File: config.mk
export PLATFORM = asap7
export DESIGN_NAME = adder_seq_ctrl_flat
export DESIGN_NICKNAME = d
export VERILOG_FILES = /design/src/rtl/adder_seq_ctrl_if.sv /design/src/rtl/adder_seq_ctrl.sv /design/src/flat_wrapper.sv
export SDC_FILE = /design/constraint.sdc
export NUM_CORES = 1
export LEC_CHECK = 0
export ABC_AREA = 1
export BUFFER_PORTS_ARGS = -buffer_cell BUFx2_ASAP7_75t_R
export CAP_MARGIN = 20
export CORE_AREA = 1 1 10.9 11.1
export CORNER = TC
export CTS_CLUSTER_DIAMETER = 30
export DETAILED_ROUTE_END_ITERATION = 10
export DIE_AREA = 0 0 11.9 12.1
export PLACE_DENSITY = 0.69
export SYNTH_ARGS = -nofsm -noshare
export SYNTH_HDL_FRONTEND = slang
export SYNTH_SLANG_ARGS = --single-unit
File: constraint.sdc
# times in ps, capacitances in fF
create_clock -name clk -period 304 [get_ports clk]
set_clock_uncertainty 20 [all_clocks]
set_input_delay 60.8 -clock clk [delete_from_list [all_inputs] [get_ports clk]]
set_output_delay 60.8 -clock clk [all_outputs]
set_load 1 [all_outputs]
File: src/rtl/adder_seq_ctrl_if.sv
// adder_seq_ctrl_if: request/result bundle between a requester and adder_seq_ctrl.
//
// Signals
//   start_valid / start_ready  request handshake; a, b, cin qualify start_valid
//   sum, cout                  result, qualified by done_valid
//   done_valid / done_ready    result handshake
//   busy                       sequencer is running or holding a result
//
// Modports
//   master  requester side (drives request, consumes result)
//   slave   sequencer side
interface adder_seq_ctrl_if #(
   parameter int unsigned WIDTH = 16
);
   logic             start_valid;
   logic             start_ready;
   logic [WIDTH-1:0] a;
   logic [WIDTH-1:0] b;
   logic             cin;
   logic [WIDTH-1:0] sum;
   logic             cout;
   logic             done_valid;
   logic             done_ready;
   logic             busy;

   modport master (
      output start_valid, a, b, cin, done_ready,
      input  start_ready, sum, cout, done_valid, busy
   );

   modport slave (
      input  start_valid, a, b, cin, done_ready,
      output start_ready, sum, cout, done_valid, busy
   );
endinterface

File: src/rtl/adder_seq_ctrl.sv
// adder_seq_ctrl: adds two WIDTH-bit operands over N = WIDTH/SLICE cycles using one
// SLICE-bit ripple-carry slice, LSB slice first. The result is returned with a
// valid/ready handshake and held until taken.
//
// Ports
//   clk   rising-edge clock
//   rst   asynchronous active-high reset
//   bus   adder_seq_ctrl_if.slave: request (start_valid/ready, a, b, cin),
//         result (done_valid/ready, sum, cout) and busy status
//
// WIDTH must be a multiple of SLICE with at least two slices.
module adder_seq_ctrl #(
   parameter int unsigned WIDTH = 16,
   parameter int unsigned SLICE = 4
) (
   input logic             clk,
   input logic             rst,
   adder_seq_ctrl_if.slave bus
);

   localparam int unsigned N    = WIDTH / SLICE;
   localparam int unsigned CntW = (N > 1) ? $clog2(N) : 1;

   typedef enum logic [1:0] {StIdle, StRun, StDone} state_e;

   state_e            state_q, state_d;
   logic [WIDTH-1:0]  a_q, b_q, sum_q;
   logic              carry_q, cout_q;
   logic [CntW-1:0]   cnt_q;

   logic [SLICE-1:0]  slice_sum;
   logic              slice_cout;
   logic              rip_c;
   logic              accept;
   logic              last;

   assign accept = (state_q == StIdle) && bus.start_valid;
   assign last   = (cnt_q == CntW'(N - 1));

   // Slice adder: full-adder chain over the low SLICE bits of the shifting operands.
   always_comb begin
      slice_sum = '0;
      rip_c     = carry_q;
      for (int unsigned i = 0; i < SLICE; i++) begin
         slice_sum[i] = a_q[i] ^ b_q[i] ^ rip_c;
         rip_c        = (a_q[i] & b_q[i]) | (rip_c & (a_q[i] ^ b_q[i]));
      end
      slice_cout = rip_c;
   end

   // State register
   always_ff @(posedge clk or posedge rst) begin
      if (rst) begin
         state_q <= StIdle;
      end else begin
         state_q <= state_d;
      end
   end

   // Next-state logic
   always_comb begin
      state_d = state_q;
      unique case (state_q)
         StIdle:  if (bus.start_valid)  state_d = StRun;
         StRun:   if (last)             state_d = StDone;
         StDone:  if (bus.done_ready)   state_d = StIdle;
         default:                       state_d = StIdle;
      endcase
   end

   // Datapath: operands shift out LSB-first, sum fills in from the top so that
   // after N slices the first slice lands at the bottom.
   always_ff @(posedge clk or posedge rst) begin
      if (rst) begin
         a_q     <= '0;
         b_q     <= '0;
         sum_q   <= '0;
         carry_q <= 1'b0;
         cout_q  <= 1'b0;
         cnt_q   <= '0;
      end else if (accept) begin
         a_q     <= bus.a;
         b_q     <= bus.b;
         carry_q <= bus.cin;
         cnt_q   <= '0;
      end else if (state_q == StRun) begin
         a_q     <= a_q >> SLICE;
         b_q     <= b_q >> SLICE;
         sum_q   <= {slice_sum, sum_q[WIDTH-1:SLICE]};
         carry_q <= slice_cout;
         cnt_q   <= cnt_q + CntW'(1);
         if (last) begin
            cout_q <= slice_cout;
         end
      end
   end

   // Outputs depend only on registered state.
   always_comb begin
      bus.start_ready = (state_q == StIdle);
      bus.busy        = (state_q != StIdle);
      bus.done_valid  = (state_q == StDone);
      bus.sum         = sum_q;
      bus.cout        = cout_q;
   end

endmodule
File: src/flat_wrapper.sv
// flat-port wrapper written by rule: the top's interface ports become plain ports
module adder_seq_ctrl_flat 
#(
   parameter int unsigned WIDTH = 16,
   parameter int unsigned SLICE = 4
)
  (clk, rst, bus_start_valid, bus_a, bus_b, bus_cin, bus_done_ready, bus_start_ready, bus_sum, bus_cout, bus_done_valid, bus_busy);
  adder_seq_ctrl_if #(.WIDTH(WIDTH)) bus_i ();
  input logic clk;
  input logic rst;
  input wire logic [$bits(bus_i.start_valid)-1:0] bus_start_valid;
  input wire logic [$bits(bus_i.a)-1:0] bus_a;
  input wire logic [$bits(bus_i.b)-1:0] bus_b;
  input wire logic [$bits(bus_i.cin)-1:0] bus_cin;
  input wire logic [$bits(bus_i.done_ready)-1:0] bus_done_ready;
  output wire logic [$bits(bus_i.start_ready)-1:0] bus_start_ready;
  output wire logic [$bits(bus_i.sum)-1:0] bus_sum;
  output wire logic [$bits(bus_i.cout)-1:0] bus_cout;
  output wire logic [$bits(bus_i.done_valid)-1:0] bus_done_valid;
  output wire logic [$bits(bus_i.busy)-1:0] bus_busy;
  assign bus_i.start_valid = bus_start_valid;
  assign bus_i.a = bus_a;
  assign bus_i.b = bus_b;
  assign bus_i.cin = bus_cin;
  assign bus_i.done_ready = bus_done_ready;
  assign bus_start_ready = bus_i.start_ready;
  assign bus_sum = bus_i.sum;
  assign bus_cout = bus_i.cout;
  assign bus_done_valid = bus_i.done_valid;
  assign bus_busy = bus_i.busy;
  adder_seq_ctrl #(.WIDTH(WIDTH), .SLICE(SLICE)) u_core (.clk(clk), .rst(rst), .bus(bus_i));
endmodule
[Yosys cells after proc, flatten, opt, wreduce, memory -nomap -nowiden]
Index checks and enable logic that the tools add are counted.
Word-level totals
  logic and storage cells: 54
  bits of input ports: 37
  ROM bits: 0
  output and inout bits: 20
  memory bits (writable): 0
  latch bits: 0
  bits in registers: 54
  memories kept: 0
Operators by class
  multiply operators: 0
  bitwise logic cells: 21
  mux-type cells: 12
  shift-type cells: 0
  add/sub/neg operators: 1
  div/mod/pow operators: 0
  equal/unequal tests: 6
  reduce and logical (&&, ||, !) cells: 7
  magnitude comparators: 0
Operator list (number)
  $mux 16: 4
  $mux 2: 5
  $and 1x1->1: 8
  $xor 1x1->1: 8
  $pmux 2 s3: 1
  $reduce_and 3->1: 2
  $eq 2x2->1 const B: 2
  $ne 2x2->1 const B: 2
  $or 1x1->1: 4
  $reduce_bool 2->1: 2
  $add 2x1->2 const B: 1
  $eq 2x1->1 const B: 1
  $logic_not 2->1: 1
  $mux 1: 2
  $ne 2x1->1 const B: 1
  $reduce_and 2->1: 1
  $logic_and 1x1->1: 1
  $not 1->1: 1

[Longest topological paths before layout]
Gate-level depths: netlist (run 1).
  word-level depth: 11
  mapped depth: 11

[Least setup slack after synthesis (run 1)]
Ideal clock, no wire load.
  path type: reg-to-reg
  start point: register u_core.b_q[0]
  end point: register u_core.sum_q[15] (netlist: u_core.bus.sum[15])
  clock period less this slack: 317.7 ps
  stages on the path, launching flop included: 11
  arrival time: 278.9 ps
  path buffers: 0
  slack: -13.7 ps
  cells stage by stage: DFFASRHQNx1 -> INVx1 -> FAx1 -> INVx1 -> FAx1 -> INVx1 -> FAx1 -> INVx1 -> FAx1 -> NAND2x1 -> OA21x2
Between the ends
  word-level cells in the longest chain between the ends: 8
  elaborated cells on any way between the ends: 9
  classes of those cells: bitwise: 9
Ends and longest elaborated chain
  start: declaration: RTL line adder_seq_ctrl.sv:27  | logic [WIDTH-1:0] a_q, b_q, sum_q;
  start signal: assignment: RTL line adder_seq_ctrl.sv:83  | b_q <= bus.b;
  start signal: assignment: RTL line adder_seq_ctrl.sv:88  | b_q <= b_q >> SLICE;
  $xor 1x1->1: RTL line adder_seq_ctrl.sv:46  | rip_c = (a_q[i] & b_q[i]) | (rip_c & (a_q[i] ^ b_q[i]));
  $and 1x1->1: RTL line adder_seq_ctrl.sv:46
  $or 1x1->1 (*): RTL line adder_seq_ctrl.sv:46
  $and 1x1->1 (*): RTL line adder_seq_ctrl.sv:46
  $or 1x1->1 (*): RTL line adder_seq_ctrl.sv:46
  $and 1x1->1 (*): RTL line adder_seq_ctrl.sv:46
  $or 1x1->1 (*): RTL line adder_seq_ctrl.sv:46
  $xor 1x1->1 (*): RTL line adder_seq_ctrl.sv:45  | slice_sum[i] = a_q[i] ^ b_q[i] ^ rip_c;
  end signal: assignment: RTL line adder_seq_ctrl.sv:89  | sum_q <= {slice_sum, sum_q[WIDTH-1:SLICE]};
  end: declaration: RTL line adder_seq_ctrl.sv:27
Every way passes the cells marked *; elsewhere a longest branch is shown, timed or not.
A chain may end at the register's enable or synchronous reset.

[Worst setup path in the final report (run 1)]
Same ends and word-level chain as after synthesis.

==> impl_results.md, run 1 <==
- Leading area contributor after synthesis: DFFASRHQNx1
- CP Max Fanout: 2
- Mapped Cells: around 290
- Site Rows: 37
- Post_cts resized: 0
- GR Overflow Total: 0
- DIE HEIGHT: 12.10 um
- Routability cong.: between 0.5 and 0.6
- RSZ-0062 raised after global routing: true
- Core Footprint: around 98 um2
- Initial Util: a little over two fifths
- Pwr/cell area: around 20,000 mW/mm2
- Hold depth: 4
- Diode count: 0
- Peak VDD IR: 0.006954 V
- Switching share of power: about 44%
- Reg2reg path depth: 10
- Count leader, synth: INVx1
- Leakage: approximately 33 nW
- Post-Syn Area per Cell: approximately 0.15 um2
- Fin. max-slew vios: 0
- Clk pin slew, worst setup/hold paths: around 48 ps
- Async set-reset flop share out of synthesis: 100.0%
- Final wirelength: between 700 and 800 um
- Internal power: slightly above 0.6 mW
- Synth top area cells: DFFASRHQNx1 48%, NAND2x1 12%, NOR3x1 9.4%
- Setup_tns: -35.20 ps
- Worst slack, placed: -18.77 ps
- Clk Latency, worst-skew pair: between 50 and 60 ps
- Status: finished, violations left
- Sequential share of the synthesized area: 47.79%
- Share of cells above drive strength 1: about 29%
- Startpoint Class: flop
- DIE AREA: 144.0 um2
- Cell variety after synth: 22
- Die extent in x: between 10 and 15 um
- Wire length of the first global-routing pass: 1276 um
- Reg power frac: a little over a third
- CTS max path bufs: 2
- TritonCTS Sinks: 54
- Slew margin rel.: between 60% and 70%
- Post-DR wirelength/cell: 1.431 um
- Net Sw Power: about 0.48 mW
- Worst R2R Setup Slack: -27 ps
- CTS Buf Count: 5
- Yosys warns: 1
- Final setup fails: 2
- GRT Overall Usage: under 10%
- Final min period: ~330 ps
- CTS H-tree depth: 2
- Drc violations: 0
- Final worst slack: -26.76 ps
- Slew @ Worst Pin: between 100 and 150 ps
- Worst EP required: around 330 ps
- Port Buffers: 56
- WS Path Type: flop to flop
- Initial DRC count: about 50
- Max cap viols: 0
- Clock group share of total power: 9.9%
- Post-synth top area share: 47.79%
- Logic pwr share: a little over half
- Total vias in the final route: around 2,800
- Post-DP HPWL: between 500 and 600 um
- Largest net degree at the start of global routing: 26
- Fmax: between 3000 and 4000 MHz
- HP Class: primary input to flop
- Vias per cell: ~5.4
- FF+latch count, synth: 54
- Crit end category: flop
- Area Growth Syn to Fin: 27.77%
- Final hold vios: 0
- Ports: between 50 and 60
- Violated checks: negative setup slack
- Final antenna-violating net count: 0
- Most used DFF post-synth: DFFASRHQNx1
- Fin crit share: 108.8%
- Critical path arrival: between 300 and 400 ps
- Root buffer cell: BUFx2
- Final net count: slightly below 500
- Synth cell count leaders: 58 x INVx1, 57 x NAND2x1, 54 x DFFASRHQNx1, 26 x AOI21x1, 25 x NOR3x1
- Cell Area, Synth: ~43 um2
- Vias in the first global route: 2,935
- Initial DRT Pass Iterations: 3
- CTS tree: built
==> final timing paths <==
check | start | endpoint
worst max register to register | u_core.b_q[0]$_DFFE_PP0P_ | u_core.bus.sum[15]$_DFFE_PP0P_
worst max-delay path | u_core.b_q[0]$_DFFE_PP0P_ | u_core.bus.sum[15]$_DFFE_PP0P_
worst min register to register | u_core.b_q[14]$_DFFE_PP0P_ | u_core.b_q[14]$_DFFE_PP0P_
worst min-delay path | bus_a[14] | u_core.a_q[14]$_DFFE_PP0P_
max in group asynchronous | rst | u_core.a_q[12]$_DFFE_PP0P_
min in group asynchronous | rst | u_core.bus.sum[1]$_DFFE_PP0P_
==> final cells by class <==
| type | count | area [um2] |
|---|---|---|
| fill | 512 | 43.45 |
| sequential | 54 | 20.47 |
| multi-input combinational | 162 | 18.02 |
| timing repair buffer | 106 | 8.179 |
| inverter | 60 | 2.726 |
| tie | 54 | 2.362 |
| tap | 74 | 2.158 |
| clock buffer | 8 | 0.8165 |
==> worst max-delay path, stage by stage, from the launching register on <==
cell	delay, ps
DFFASRHQNx1	68
INVx2	13
FAx1	23
INVx1	17
FAx1	22
INVx1	17
FAx1	22
INVx1	17
FAx1	56
NAND2x1	16
OA21x2	22
==> sequential cells by signal (all words and copies together), names as in the netlist <==
signal,flops
u_core.state_q,2
u_core.carry_q,1
u_core.a_q,16
u_core.bus.sum,16
u_core.b_q,16
u_core.bus.cout,1
u_core.cnt_q,2
==> layer usage <==
layer  track usage, %  share of wire (%)  wire (um)  vias to the layer above
M1                  -                  -          -                     1130
M6                  0                  0          0                        0
M2              14.25                 38        281                     1499
M5              2.047                3.5         26                        0
M4              2.448                8.0         59                       33
M7                  0                  0          0                        -
M3              14.42                 50        374                      119
==> power groups by stage <==
stage | Combinational (mW) | Sequential [mW] | Clock (mW)
6_report | 0.598 | 0.387 | 0.109
3_5_place_dp | 0.586 | 0.400 | 0
2_1_floorplan | 0.507 | 0.388 | 0
5_1_grt | 0.634 | 0.394 | 0.117
3_3_place_gp | 0.580 | 0.398 | 0
4_1_cts | 0.601 | 0.389 | 0.110
==> placed cells by master, fill, tap and decap left out, types with 8 or more instances in the layout <==
| cell | instances |
|---|---|
| BUFx3 | 11 |
| NOR2x1 | 15 |
| AOI21x1 | 26 |
| OAI22x1 | 8 |
| TIEHIx1 | 54 |
| NAND2x1 | 57 |
| BUFx2 | 97 |
| INVx1 | 55 |
| AO21x1 | 12 |
| DFFASRHQNx1 | 54 |
| NOR3x1 | 25 |
==> logic make-up after synthesis <==
logic type                 count (synthesis)  synth area share [%]
other                                      1                0.1021
adders and majority gates                  4                 1.906
buffers and inverters                     74                 10.04
DFF                                       54                 47.79
AOI/OAI and AO/OA                         55                 14.60
and+or+nand+nor                          103                 25.56
==> repair_timing <==
action | CTS | global route
gates cloned | 0 | 0
endpoints found under the hold margin | 50 | 0
hold buffers | 35 | 0
pin swaps | 1 | 1
setup endpoints to repair | 4 | 5
setup buffers | 1 | 1
==> per-stage QoR <==
stage	utilization, %	total power, mW	hold WS, ps	instances	area, um2
final	55.75	1.095	6.213	518	54.73
after global routing	55.75	1.144	3.132	518	54.73
after CTS	55.66	1.100	5.154	517	54.65
after detailed placement	52.14	0.9852	40.75	473	51.19
after global placement	52.14	0.9781	40.71	473	51.19
after floorplan	-	0.8951	38.94	344	45.18
Power figures use the tool's default switching activity.
==> inputs of run 2 (changes only) <==
--- a/config.mk
+++ b/config.mk
@@ -5,7 +5,7 @@
 export SDC_FILE = /design/constraint.sdc
 export NUM_CORES = 1
 export LEC_CHECK = 0
-export ABC_AREA = 1
+export ABC_AREA = 0
 export BUFFER_PORTS_ARGS = -buffer_cell BUFx2_ASAP7_75t_R
 export CAP_MARGIN = 20
 export CORE_AREA = 1 1 10.9 11.1
==> impl_results.md, run 2 <==
- Area Growth Syn to Fin: 21.11%
- CTS max path bufs: 2
- Diode count: 0
- Most frequent cells in the layout: 66 x INVx1, 64 x BUFx2, 54 x DFFASRHQNx1, 54 x TIEHIx1, 31 x AND3x1
- Initial DRT Pass Iterations: 3
- Final wirelength: roughly 860 um
- M4 routed WL: just over 90 um
- Peak VDD IR: roughly 0.0062 V
- Largest family of logic cells by synthesized area: compound AO/OA/AOI/OAI gates
- Synth cell count leaders: 69 x INVx1, 54 x DFFASRHQNx1, 31 x AND3x1, 27 x AO32x1, 25 x AOI211x1
- Slew @ Worst Pin: 133.9 ps
- Initial Util: around 44%
- Final worst slack: -23.34 ps
- CP Max Fanout: 3
- Fin crit share: 107.7%
- CTS Buf Count: 5
- Vias in the first global route: roughly 3,000
- Area share of fa/ha/maj cells after synthesis: under 10%
- Simple-Gate Fraction of Synth Area: 10.83%
- Cell variety after synth: 24
- Leakage: 31.26 nW
- Routability cong.: between 0.5 and 0.6
- Post-detailed-placement cell area: between 50 and 60 um2
- Clk Latency, worst-skew pair: 57 ps
- Max cap viols: 0
- Die extent in x: 11.90 um
- Total vias in the final route: between 3,000 and 4,000
- Root buffer cell: BUFx2
- Post-DP HPWL: roughly 560 um
- Leading area contributor after synthesis: DFFASRHQNx1
- DIE AREA: roughly 140 um2
- Status: finished, violations left
- HP Class: primary input to async pin
- WS Path Type: flop to flop
- GRT Overall Usage: 7.170%
- Post-route cell area: between 50 and 60 um2
- Final setup fails: 2
- Initial DRC count: between 100 and 150
- Compound-Gate Fraction of Synth Area: ~27%
- FF+latch count, synth: 54
- Most used DFF post-synth: DFFASRHQNx1
- Final hold vios: 0
- Largest net degree at the start of global routing: 38
- Share of cells above drive strength 1: 27.72%
- Wire length of the first global-routing pass: between 1000 and 1500 um
- Synth top area cells: DFFASRHQNx1 48%, AOI211x1 10%, AO32x1 7.3%
- Commonest non-fill, non-tap cell in the layout: INVx1
- Crit end category: flop
- CTS H-tree depth: 2
- Slew margin rel.: between 50% and 60%
- Ports: 57
- Cell Area, Synth: 42.95 um2
- Async set-reset flop share out of synthesis: between 90% and 100%
- Pwr/cell area: ~21,000 mW/mm2
- Yosys warns: 1
- CTS tree: built
- Post-synth top area share: 47.66%
- Count leader, synth: INVx1
- Post-Syn Area per Cell: roughly 0.15 um2
- Final min period: between 300 and 400 ps
- Violated checks: negative setup slack
- Worst EP required: about 320 ps
- Drc violations: 0
- Cells after DPL: 462
- Port Buffers: 56
- Site Rows: 37
- Startpoint Class: flop
- Final net count: roughly 450
- TritonCTS Sinks: 54
- Mapped Cells: roughly 290
- Critical path arrival: roughly 350 ps
- Fmax: just over 3000 MHz
- Core Footprint: slightly below 100 um2
- Vias per cell: roughly 6.7
- Sequential share of the synthesized area: between 40% and 50%
- Fin. max-slew vios: 0
- DIE HEIGHT: about 12 um
- RSZ-0062 raised after global routing: true
- GR Overflow Total: 0
- Xor/xnor share of the synthesized area: 0%
- M3 wire length: about 430 um
- Clk pin slew, worst setup/hold paths: roughly 47 ps
- Final antenna-violating net count: 0
- Non-filler cells in the finished layout: 478
- Post-DR wirelength/cell: 1.803 um
- Wl on M2: about 320 um
## run 2: cell types whose count changed in the layout (fill, tap and decap cells not counted), moves of 15 or more
cell,change
AND3x1,+29
AO32x1,+27
AOI211x1,+25
AOI21x1,-21
BUFx2,-33
NAND2x1,-56
NOR2x1,-15
NOR3x1,-25
## run 2: path summary, 6_finish.rpt
path                                                start                              to  slack, ps  depth (start not counted)
max                             u_core.a_q[0]$_DFFE_PP0P_  u_core.bus.sum[15]$_DFFE_PP0P_        -23                         10
min                                                   rst  u_core.bus.sum[12]$_DFFE_PP0P_          1                          2
max reg2reg                     u_core.a_q[0]$_DFFE_PP0P_  u_core.bus.sum[15]$_DFFE_PP0P_        -23                         10
min reg2reg                u_core.bus.sum[12]$_DFFE_PP0P_  u_core.bus.sum[12]$_DFFE_PP0P_         35                          1
max in group asynchronous                             rst   u_core.bus.sum[3]$_DFFE_PP0P_        184                          3
min in group clk                          bus_start_valid      u_core.a_q[15]$_DFFE_PP0P_          4                          2
## run 2: logic make-up after synthesis
kind of cell,after synthesis
buffers and inverters,94
AOI/OAI and AO/OA,87
DFF,54
adders and majority gates,4
other,1
and+or+nand+nor,52
## run 2: layer usage
metal | track usage (%) | vias to the layer above | part of all wire (%)
M1 | - | 1173 | -
M2 | 16.61 | 1786 | 37
M3 | 14.23 | 200 | 49
M4 | 2.477 | 33 | 11
M5 | 1.933 | 0 | 3.4
M6 | 0 | 0 | 0
M7 | 0 | - | 0
## run 2: area by class of cell
class | instances | area [um2]
flip-flops and latches | 54 | 20.47
inverters | 70 | 3.120
repair buffers | 76 | 6.167
clock buffers | 7 | 0.5103
multi-input cells | 143 | 17.23
well taps | 74 | 2.158
tie cells | 54 | 2.362
fillers | 548 | 46.16
## run 2: stage by stage
stage / TNS, ps / setup slack [ps] / utilization [%] / hold WS, ps / power, mW
4_1_cts: -33.54 / -22.83 / 52.52 / 3.398 / 1.097
5_1_grt: -72.55 / -37.28 / 52.98 / 2.432 / 1.153
3_3_place_gp: -18.51 / -15.34 / 51.53 / 38.10 / 0.9948
2_1_floorplan: -11.42 / -11.21 / - / 36.11 / 0.9187
6_report: -32.69 / -23.34 / 52.98 / 1.359 / 1.110
3_5_place_dp: -28.35 / -21.50 / 51.53 / 38.49 / 1.004
## run 2: timing repair
item,in CTS,in global routing
setup buffers,1,4
hold endpoints to repair,2,0
endpoints found under the setup margin,5,6
cloned,1,1
resized for setup,5,0
pin swaps,0,1
hold buffers,2,0
## run 2: worst max-delay path: stages, from the launching register on
cell and delay [ps]:
DFFASRHQNx1 71, INVx1 16, FAx1 22, INVx1 17
FAx1 22, INVx1 17, FAx1 23, INVx1 18
FAx1 45, AND3x1 24, AOI21x1 12
## run 2: power breakdown
group / switching (mW) / total [mW] / internal (mW)
Sequential: 0.0667 / 0.420 / 0.353
Clock: 0.0630 / 0.0864 / 0.0234
Combinational: 0.315 / 0.604 / 0.289
Total: 0.445 / 1.11 / 0.665
